`config.mk`:
```
export PLATFORM = ihp-sg13g2
export DESIGN_NAME = pc_counter
export DESIGN_NICKNAME = d
export VERILOG_FILES = /design/src/rtl/pc_counter_pkg.sv /design/src/rtl/pc_counter.sv
export SDC_FILE = /design/constraint.sdc
export NUM_CORES = 1
export LEC_CHECK = 0
export BUFFER_PORTS_ARGS = -buffer_cell sg13g2_buf_1
export CAP_MARGIN = 30
export CORE_MARGIN = 24
export CORE_UTILIZATION = 58
export CTS_BUF_LIST = sg13g2_buf_8
export DETAILED_ROUTE_END_ITERATION = 12
export GPL_ROUTABILITY_DRIVEN = 0
export GPL_TIMING_DRIVEN = 0
export HOLD_SLACK_MARGIN = 0.02
export PLACE_DENSITY = 0.89
export REMOVE_ABC_BUFFERS = 1
export SYNTH_ARGS = -nofsm -noshare
export SYNTH_HDL_FRONTEND = slang
export SYNTH_SLANG_ARGS = --single-unit
export TNS_END_PERCENT = 100
```
`constraint.sdc`:
```
create_clock -name clk -period 2.85 [get_ports clk]
set_clock_uncertainty 0.15 [all_clocks]
set_input_delay 0.57 -clock clk [delete_from_list [all_inputs] [get_ports clk]]
set_output_delay 0.57 -clock clk [all_outputs]
set_load 0.03 [all_outputs]
```
`src/rtl/pc_counter_pkg.sv`:
```
// rtl/pc_counter_pkg.sv - shared PC width and address type for the fetch front end
package pc_counter_pkg;

    localparam int unsigned PC_WIDTH = 32;

    typedef logic [PC_WIDTH-1:0] pc_t;

endpackage

```
`src/rtl/pc_counter.sv`:
```
// rtl/pc_counter.sv - program-counter register with sequential increment, redirect and stall
module pc_counter
    import pc_counter_pkg::*;
#(
    parameter int unsigned PC_WIDTH     = 32,
    parameter pc_t         PC_INC       = pc_t'(1),
    parameter pc_t         PC_RESET_VAL = pc_t'(0)
) (
    input  logic clk,
    input  logic rst,
    input  logic en,
    input  logic pc_override,
    input  pc_t  pc_in,
    output pc_t  current_pc,
    output pc_t  next_pc
);

    generate
        if (PC_WIDTH != $bits(pc_t)) begin : g_bad_width
            $error("pc_counter: PC_WIDTH must match the package pc_t width");
        end
        if (PC_INC == pc_t'(0)) begin : g_bad_inc
            $error("pc_counter: PC_INC must be greater than zero");
        end
    endgenerate

    pc_t pc_q;
    pc_t pc_d;

    // A redirect is not latched: if en is low, the override is simply dropped.
    always_comb begin
        pc_d = pc_q + PC_INC;
        if (pc_override) begin
            pc_d = pc_in;
        end
    end

    always_ff @(posedge clk or posedge rst) begin
        if (rst) begin
            pc_q <= PC_RESET_VAL;
        end else if (en) begin
            pc_q <= pc_d;
        end
    end

    assign current_pc = pc_q;
    assign next_pc    = pc_d;

endmodule

```
# ---- Word level (Yosys, flattened, before mapping)
# Index checks and enable logic that the tools add are counted.
dict set report word_totals {
  regBits 32
  out_inout_bits 64
}
dict set report classes {
  addsub 1
  muxes 1
}
# op count
set ops {}
lappend ops {{32-bit by 1-bit adder with 32-bit output (second input constant)} 1}
lappend ops {{32-bit two-way mux} 1}

# ---- Longest topological paths before layout
# Gate-level depths: netlist of run 1.
dict set report depth {
  depth_word 2
  mapped_depth 7
  depth_no_buf 5
}

# ---- Worst setup path before layout of run 1
# OpenSTA, ideal clock, no wires.
dict set report synth_timing {
  path_type {input port to output port}
  startpoint {in pc_override}
  endpoint {out next_pc[12]}
  arrival_ns 1.445
  required_time_ns 2.130
  path_slack_ns 0.685
  path_stages 5
  path_buffers 3
  path_cell_list {buf_1 > inv_1 > buf_1 > buf_1 > mux2_1}
}
dict set report synth_via {
  elab_chain_cells 1
}
# item line
set synth_rtl {}
lappend synth_rtl {{start, declared} pc_counter.sv:12} ;# input logic pc_override,
lappend synth_rtl {{32-bit two-way mux} pc_counter.sv:33} ;# if (pc_override) begin
lappend synth_rtl {{end, declared} pc_counter.sv:15} ;# output pc_t next_pc
# No other way between the ends.

# ---- Worst setup path in the final report of run 1
dict set report layout_timing {
  startpoint {reg pc_q[5], in the netlist current_pc[5]}
  endpoint {out next_pc[29]}
}
dict set report layout_via {
  elab_chain_cells 2
}
# item line
set layout_rtl {}
lappend layout_rtl {{start, declared} pc_counter.sv:27} ;# pc_t pc_q;
lappend layout_rtl {{start signal, assigned} pc_counter.sv:42} ;# pc_q <= pc_d;
lappend layout_rtl {{32-bit by 1-bit adder with 32-bit output} pc_counter.sv:32} ;# pc_d = pc_q + PC_INC;
lappend layout_rtl {{32-bit two-way mux} pc_counter.sv:33}
# No other way between the ends.

==> impl_metrics.toml, run 1 <==
[drt]
routed_via_density = 6.34
post_drt_wl_per_cell_um = 27.6
wirelength_um = 12900
drtPass1Iterations = 4
drc = 0
via_count = 2963
dr.first_iter.drc_count = 300
drtAntennaViolNets = 0

[timing]
tns_ns = 0
rsz0062_at_grt = "false"
slew_headroom_pct = 84.1
slew_violations = 0
drv_fanout = 0
tightest_slew_ns = 0.400
hold_viol_final = 0
finalSetupViolCount = 0
fin_crit_ns = 2.65
finalCritPeriodShare_pct = 93.1
setup_ws_ns = 0.198
max_freq_mhz = 377

[critical_path]
end_kind = "output port"
required_ns = 2.13
crit_fanout = 8
crit_slowest_cell = "nand4_1"
critical_path_arrival_ns = 1.93
crit_path_cell_trace = "nand4_1 > buf_2 > nor4_2 > buf_1 > buf_1 > nand4_1 > xnor2_1 > mux2_1 > buf_1"
crit_family = "buffers and inverters"
worstSetupPathType = "register to output port"
worst-path-buf-inv = 4
rr_worst_depth = 8
start_kind = "register"
cpMostUsedCell = "buf_1"
slowest_delay_ns = 0.27
r2r-end = "current_pc[31]$_DFFE_PP0P_"
r2r_setup_slack_ns = 0.96
r2r_start = "current_pc[5]$_DFFE_PP0P_"

[run]
maxCapViolations = 0

[synth]
syn_inst = 338
syn-cell-area_um2 = 4750
avgSynthCellArea_um2 = 14.0
yosysWarnings = 1
synth_compound_area_share_pct = 18.2
yosysSeqAreaShare_pct = 33.0
synthMuxAreaShare_pct = 9.17
synth_xor_area_share_pct = 8.87
yosysTopAreaCellShare_pct = 33.0
synth_cell_types = 28
synth_top_area_cell = "dfrbpq_1"
synth_area_leaders = "dfrbpq_1, mux2_1, xnor2_1, o21ai_1, a21o_1"
ys_seq_elements = 32
synth-simple-area-share_pct = 24.6
synth_comb_area_leader = "simple AND/OR/NAND/NOR gates"

[min_path]
hold_depth = 2
hold_end = "current_pc[6]$_DFFE_PP0P_"
hold_class = "register to register"
min_from = "current_pc[6]$_DFFE_PP0P_"

[cells_and_area]
nets = 505
layout_commonest_cell = "buf_1"
diodes = 0
largest_register_ffs = 32
fin_area_um2 = 5820
area_growth_pct = 22.5
final_cells = 467
drive_above_1_share_pct = 2.78
mostFrequentLayoutCells = "buf_1, o21ai_1, dfrbpq_1, xnor2_1, nand2_1"

[place]
place_ws_ns = 0.275
dpl.hpwl_um = 10200
postPlaceCellArea_um2 = 5560
port_buffers = 99
place_inst = 453

[cts]
clock_latency_ns = 0.17
cts_resized = 0
cts.clk_slew.worst_paths_ns = 0.02
htree_levels = 3
cts_root_buf = "buf_8"
clk_path_buf_depth = 2
cts_made_buffers = 9
postCtsSetupRepairBufs = 0
clock-sinks = 32
holdBufCountCts = 0
tritoncts = "done"

[global_routing]
grt_pass1_vias = 2866
grt_overflow = 0
grt_start_max_net_pins = 9
grtUsageTotal_pct = 9.06
antenna_found_initial = 0
grt_pass1_wl_um = 19800

[power_and_ir_drop]
power_density_nw_per_um2 = 258
p_leak_uw = 0.154
vdd_drop_max_uv = 4280

[die]
core-area_um2 = 7850
tap_cells = 0
die_w_um = 138
io-pin-count = 100
start_util_pct = 60.5
die_y_um = 138
die_area_um2 = 19200
rows = 23

[run_status]
status = "complete, no violations"
==> where the power goes <==
part           internal [uW]  switching, uW
combinational            141            261
clock                    231            129
sequential               672           65.5
total                   1040            455
==> cells by family after synthesis <==
logic type                Yosys count
xor gates and xnor gates           29
DFF                                32
and+or+nand+nor                   125
AOI/OAI and AO/OA                  85
buffers and inverters              43
muxes                              24
==> final cells by class <==
type | instances | area, um2
repair buffers | 141 | 1030
inverters | 22 | 120
clock buffers | 9 | 212
multi-input cells | 263 | 2890
flip-flops and latches | 32 | 1570
fillers | 399 | 2030
==> worst reg2reg max path: cells and delay by family (launching register included) <==
family / cells / stage delay, ns
buffers and inverters: 3 / 0.56
AOI/OAI and AO/OA: 1 / 0.11
and+or+nand+nor: 4 / 0.70
DFF: 1 / 0.25
==> worst max-delay path by stage <==
stage	from	end	cells after the start
3_5_place_dp	pc_override	next_pc[8]	9
3_3_place_gp	pc_override	next_pc[23]	5
6_report	current_pc[5]$_DFFE_PP0P_	next_pc[29]	9
2_1_floorplan	current_pc[0]$_DFFE_PP0P_	next_pc[18]	5
4_1_cts	current_pc[0]$_DFFE_PP0P_	next_pc[29]	8
5_1_grt	current_pc[5]$_DFFE_PP0P_	next_pc[29]	9
==> layer usage <==
metal	up-vias	global-route usage [%]	wire, um
Metal1	1488	-	-
Metal2	1367	25.3	7050
Metal3	104	12.3	5120
Metal4	4	0.191	670
Metal5	-	0	60
==> synth_stat cells <==
cell	number
o21ai_1	36
dfrbpq_1	32
xnor2_1	27
nand2_1	26
mux2_1	24
nor2_1	23
inv_1	22
buf_1	19
a22oi_1	17
a21o_1	16
a21oi_1	15
nand4_1	15
nand2b_1	12
nand3_1	12
nor3_1	9
and4_1	7
and2_1	6
nand3b_1	5
and3_1	2
nor4_1	2
nor4_2	2
or2_1	2
xor2_1	2
a221oi_1	1
buf_2	1
buf_8	1
nor2b_1	1
or3_1	1
==> stage by stage <==
stage	hold WS (ns)	power [uW]	utilization [%]
floorplan	0.223	992	-
global placement	0.163	1120	67.5
detailed placement	0.170	1140	70.9
CTS	0.177	1500	73.6
global route	0.212	1560	74.1
finish	0.173	1500	74.1
Power figures use the tool's default switching activity.
==> inputs of run 2 (changes only) <==
==> constraint.sdc (replaced) <==
create_clock -name clk -period 3.2 [get_ports clk]
set_clock_uncertainty 0.15 [all_clocks]
set_input_delay 0.64 -clock clk [delete_from_list [all_inputs] [get_ports clk]]
set_output_delay 0.64 -clock clk [all_outputs]
set_load 0.03 [all_outputs]
==> run 2 against run 1 <==
Against the previous run: combinational power decreased by 12%; utilization shrank 0.51 points; count of clock-buffer cells in the layout is the same; register-to-register slack better by 0.26 ns; clock power is 11% lower; final area shrank 0.69%; sequential power is 11% lower; die area is the same; non-clock buffer count decreased by 5; critical path depth down 1; worst hold slack hardly changed; via count down 0.88%; critical path type unchanged; largest cell class unchanged; largest power group unchanged.
==> impl_metrics.toml, run 2 (synthesized netlist as in run 1, its figures left out) <==
[run]
maxCapViolations = 0

[cts]
cts_resized = 0
postCtsSetupRepairBufs = 0
holdBufCountCts = 0
cts_made_buffers = 9
cts_root_buf = "buf_8"
cts.clk_slew.worst_paths_ns = 0.03
tritoncts = "done"
clock-sinks = 32
clk_path_buf_depth = 2
htree_levels = 3
clock_latency_ns = 0.17

[critical_path]
crit_family = "simple AND/OR/NAND/NOR gates"
start_kind = "register"
crit_slowest_cell = "nand4_1"
worstSetupPathType = "register to output port"
worst-path-buf-inv = 3
required_ns = 2.41
end_kind = "output port"
critical_path_arrival_ns = 2.03
crit_path_cell_trace = "nand4_1 > nor4_2 > buf_1 > buf_1 > nand4_1 > xnor2_1 > mux2_1 > buf_1"
crit_fanout = 8
cpMostUsedCell = "buf_1"
r2r_setup_slack_ns = 1.22
slowest_delay_ns = 0.30

[power_and_ir_drop]
pwr-share-seq_pct = 49.4
vdd_drop_max_uv = 3810
power.total_uw = 1330
p_comb_share_pct = 26.7
power.switching_uw = 403
p_leak_uw = 0.156
power_density_nw_per_um2 = 230
pwr-share-clk_pct = 24.0
p_sw_share_pct = 30.3
p_int_uw = 928

[place]
dpl.hpwl_um = 10200
place_inst = 453
port_buffers = 99

[drt]
via_count = 2937
dr.first_iter.drc_count = 366
wirelength_um = 12700
wl_metal2_um = 7020
drc = 0
drtAntennaViolNets = 0
drtPass1Iterations = 4
dr_wl_metal3_um = 5100
post_drt_wl_per_cell_um = 27.6
metal4_length_um = 620
routed_via_density = 6.36

[timing]
tns_ns = 0
slew_violations = 0
hold_viol_final = 0
slew_headroom_pct = 83.7
tightest_slew_ns = 0.408
finalCritPeriodShare_pct = 88.2
finalSetupViolCount = 0
drv_fanout = 0
max_freq_mhz = 354
fin_crit_ns = 2.82
rsz0062_at_grt = "false"

[die]
start_util_pct = 60.5
die_w_um = 138
tap_cells = 0
die_y_um = 138
rows = 23
core-area_um2 = 7850
die_area_um2 = 19200
io-pin-count = 100

[cells_and_area]
drive_above_1_share_pct = 2.38
fin_util_pct = 73.6
layout_commonest_cell = "buf_1"
largest_register_ffs = 32
diodes = 0
nets = 500
mostFrequentLayoutCells = "buf_1, o21ai_1, dfrbpq_1, xnor2_1, nand2_1"
final_cells = 462
area_growth_pct = 21.7

[global_routing]
grt_start_max_net_pins = 9
grtUsageTotal_pct = 9.06
grt_pass1_wl_um = 19800
antenna_found_initial = 0
grt_overflow = 0
grt_pass1_vias = 2866

[run_status]
status = "complete, no violations"

[min_path]
hold_class = "register to register"
==> run 2: cell count changes in the layout (fill, tap and decap cells not counted), sizes merged <==
| cell | previous run | this run |
|---|---|---|
| buf | 150 | 145 |
==> run 2: area by class of cell <==
cell class                      count  area [um2]
Sequential cell                    32        1570
Clock buffer                        9         212
Multi-Input combinational cell    263        2890
Inverter                           22         120
Fill cell                         399        2070
Timing Repair Buffer              136         987
==> run 2: worst register-to-register path, stage delays in order (launching register included) <==
cell      delay (ns)
dfrbpq_1        0.26
nand4_1         0.30
nor4_2          0.20
buf_1           0.22
buf_1           0.21
nand4_1         0.23
nor3_1          0.17
a221oi_1        0.11
==> run 2: layer usage <==
layer / global-route usage (%) / up-vias / share of wire, %
Metal5: 0 / - / 0
Metal4: 0.191 / 0 / 4.9
Metal3: 12.3 / 98 / 40
Metal2: 25.3 / 1364 / 55
Metal1: - / 1475 / -
==> run 2: power groups by stage <==
stage | Clock [uW] | Combinational (uW) | Sequential [uW]
floorplan | 0 | 184 | 700
global placement | 0 | 341 | 655
detailed placement | 0 | 356 | 659
CTS | 321 | 359 | 655
global route | 341 | 384 | 664
finish | 319 | 355 | 657
==> run 2: per-stage QoR <==
step           cell area, um2  worst slack, ns  hold WS (ns)
2_1_floorplan            4580            0.682         0.223
3_3_place_gp             5300           -0.725         0.163
3_5_place_dp             5560            0.485         0.170
4_1_cts                  5780            0.405         0.177
5_1_grt                  5780            0.183         0.211
6_report                 5780            0.378         0.173
==> run 2: worst paths after layout <==
| path | to | depth (start not counted) | startpoint |
|---|---|---|---|
| max in group asynchronous | current_pc[21]$_DFFE_PP0P_ | 4 | rst |
| worst min register to register | current_pc[6]$_DFFE_PP0P_ | 2 | current_pc[6]$_DFFE_PP0P_ |
| min in group asynchronous | current_pc[29]$_DFFE_PP0P_ | 3 | rst |
| worst max register to register | current_pc[31]$_DFFE_PP0P_ | 7 | current_pc[0]$_DFFE_PP0P_ |
| worst min-delay path | current_pc[6]$_DFFE_PP0P_ | 2 | current_pc[6]$_DFFE_PP0P_ |
| worst max-delay path | next_pc[29] | 8 | current_pc[0]$_DFFE_PP0P_ |
==> inputs of run 3 (changes only) <==
--- a/config.mk
+++ b/config.mk
@@ -5,7 +5,7 @@
 export SDC_FILE = /design/constraint.sdc
 export NUM_CORES = 1
 export LEC_CHECK = 0
-export BUFFER_PORTS_ARGS = -buffer_cell sg13g2_buf_1
+export BUFFER_PORTS_ARGS = -buffer_cell sg13g2_buf_2
 export CAP_MARGIN = 30
 export CORE_MARGIN = 24
 export CORE_UTILIZATION = 58
==> run 3 against run 2 <==
Against the previous run: final area is 3.1% higher; final cell count stayed put; critical path depth stayed put; worst hold slack better by 0.0046 ns; non-clock buffer count stayed put; register-to-register slack worse by 0.09 ns; first-iteration DRC count is 10% higher; sequential cell count stayed put; sequential power hardly changed; global-route usage is 0.25 points lower; largest power group unchanged; clock power hardly changed; via count hardly changed.
==> impl_metrics.toml, run 3 (synthesized netlist as in run 1, its figures left out) <==
[run_status]
status = "complete, no violations"

[cts]
clock_latency_ns = 0.17
cts_made_buffers = 9
cts.clk_slew.worst_paths_ns = 0.03
tritoncts = "done"
postCtsSetupRepairBufs = 0
holdBufCountCts = 0
cts_resized = 0
htree_levels = 3
clock-sinks = 32
cts_root_buf = "buf_8"
clk_path_buf_depth = 2

[power_and_ir_drop]
vdd_drop_max_uv = 3610
p_leak_uw = 0.157
power.total_uw = 1360
power_density_nw_per_um2 = 228

[min_path]
hold_class = "register to register"
hold_depth = 2
hold_end = "current_pc[6]$_DFFE_PP0P_"
min_from = "current_pc[6]$_DFFE_PP0P_"

[drt]
dr_wl_metal3_um = 5120
routed_via_density = 6.36
wl_metal2_um = 6650
post_drt_wl_per_cell_um = 27.3
drtPass1Iterations = 5
drtAntennaViolNets = 0
metal4_length_um = 846
dr.first_iter.drc_count = 403
wirelength_um = 12600
drc = 0
via_count = 2939

[cells_and_area]
drive_above_1_share_pct = 23.8
largest_register_ffs = 32
seq_area_um2 = 1570
nets = 500
mostFrequentLayoutCells = "buf_2, buf_1, o21ai_1, dfrbpq_1, xnor2_1"
num-fill-cells = 365
diodes = 0
final_cells = 462
fin_util_pct = 75.9
multiInputGateArea_um2 = 2890
area_growth_pct = 25.4
layout_commonest_cell = "buf_2"

[global_routing]
grt_start_max_net_pins = 9
grt_pass1_vias = 2857
grtUsageTotal_pct = 8.81
grt_pass1_wl_um = 19200
antenna_found_initial = 0
grt_overflow = 0

[critical_path]
r2r_setup_slack_ns = 1.13
required_ns = 2.41
start_kind = "register"
r2r_start = "current_pc[7]$_DFFE_PP0P_"
rr_worst_depth = 7
crit_fanout = 8
worstSetupPathType = "register to output port"
critical_path_arrival_ns = 2.05
end_kind = "output port"
r2r-end = "current_pc[31]$_DFFE_PP0P_"

[die]
core-area_um2 = 7850
die_area_um2 = 19200
die_y_um = 138
io-pin-count = 100
tap_cells = 0
die_w_um = 138
start_util_pct = 60.5
rows = 23

[timing]
finalCritPeriodShare_pct = 88.8
slew_headroom_pct = 84.5
tightest_slew_ns = 0.390
whs_ns = 0.178
max_freq_mhz = 352
rsz0062_at_grt = "false"
hold_viol_final = 0
fin_crit_ns = 2.84
slew_violations = 0
drv_fanout = 0
finalSetupViolCount = 0

[place]
dpl.hpwl_um = 10300
place_inst = 453
port_buffers = 99

[run]
maxCapViolations = 0
==> run 3: cell types whose count changed in the layout (fill, tap and decap cells not counted) <==
| cell | before | now |
|---|---|---|
| buf_1 | 136 | 37 |
| buf_2 | 0 | 99 |
==> run 3: power by group <==
| group | total [uW] | internal [uW] | switching [uW] |
|---|---|---|---|
| Sequential | 657 | 598 | 59.2 |
| Combinational | 380 | 150 | 230 |
| Clock | 319 | 206 | 113 |
==> run 3: layer usage <==
metal	vias up	global-route usage [%]	part of all wire (%)
Metal1	1472	-	-
Metal3	134	12.3	41
Metal4	0	0.310	6.7
Metal2	1333	24.1	53
Metal5	-	0	0
==> run 3: critical path, stage by stage (launching register included) <==
cell	delay, ns
dfrbpq_1	0.26
nand4_1	0.32
nor4_2	0.22
buf_1	0.21
buf_1	0.22
nand4_1	0.26
xnor2_1	0.15
mux2_1	0.13
buf_2	0.12
==> run 3: area by class of cell <==
class	instances	share of cell area [%]
multi-input cells	263	48.5
flip-flops and latches	32	26.3
repair buffers	136	19.6
clock buffers	9	3.56
inverters	22	2.01
==> run 3: worst max path at each step <==
stage / startpoint / endpoint / slack, ns / cells after the start
after floorplan: pc_override / next_pc[15] / 0.68 / 2
after global placement: pc_override / next_pc[23] / -0.13 / 5
after detailed placement: pc_override / next_pc[8] / 0.47 / 9
after CTS: current_pc[0]$_DFFE_PP0P_ / next_pc[31] / 0.38 / 8
after global routing: current_pc[7]$_DFFE_PP0P_ / next_pc[31] / 0.17 / 8
final: current_pc[7]$_DFFE_PP0P_ / next_pc[29] / 0.36 / 8
==> run 3: stage by stage <==
stage                     worst slack [ns]  setup TNS [ns]  area, um2
after floorplan                      0.682               0       4580
after global placement              -0.133           -2.60       5480
after detailed placement             0.469               0       5740
after CTS                            0.381               0       5960
after global routing                 0.172               0       5960
final                                0.357               0       5960
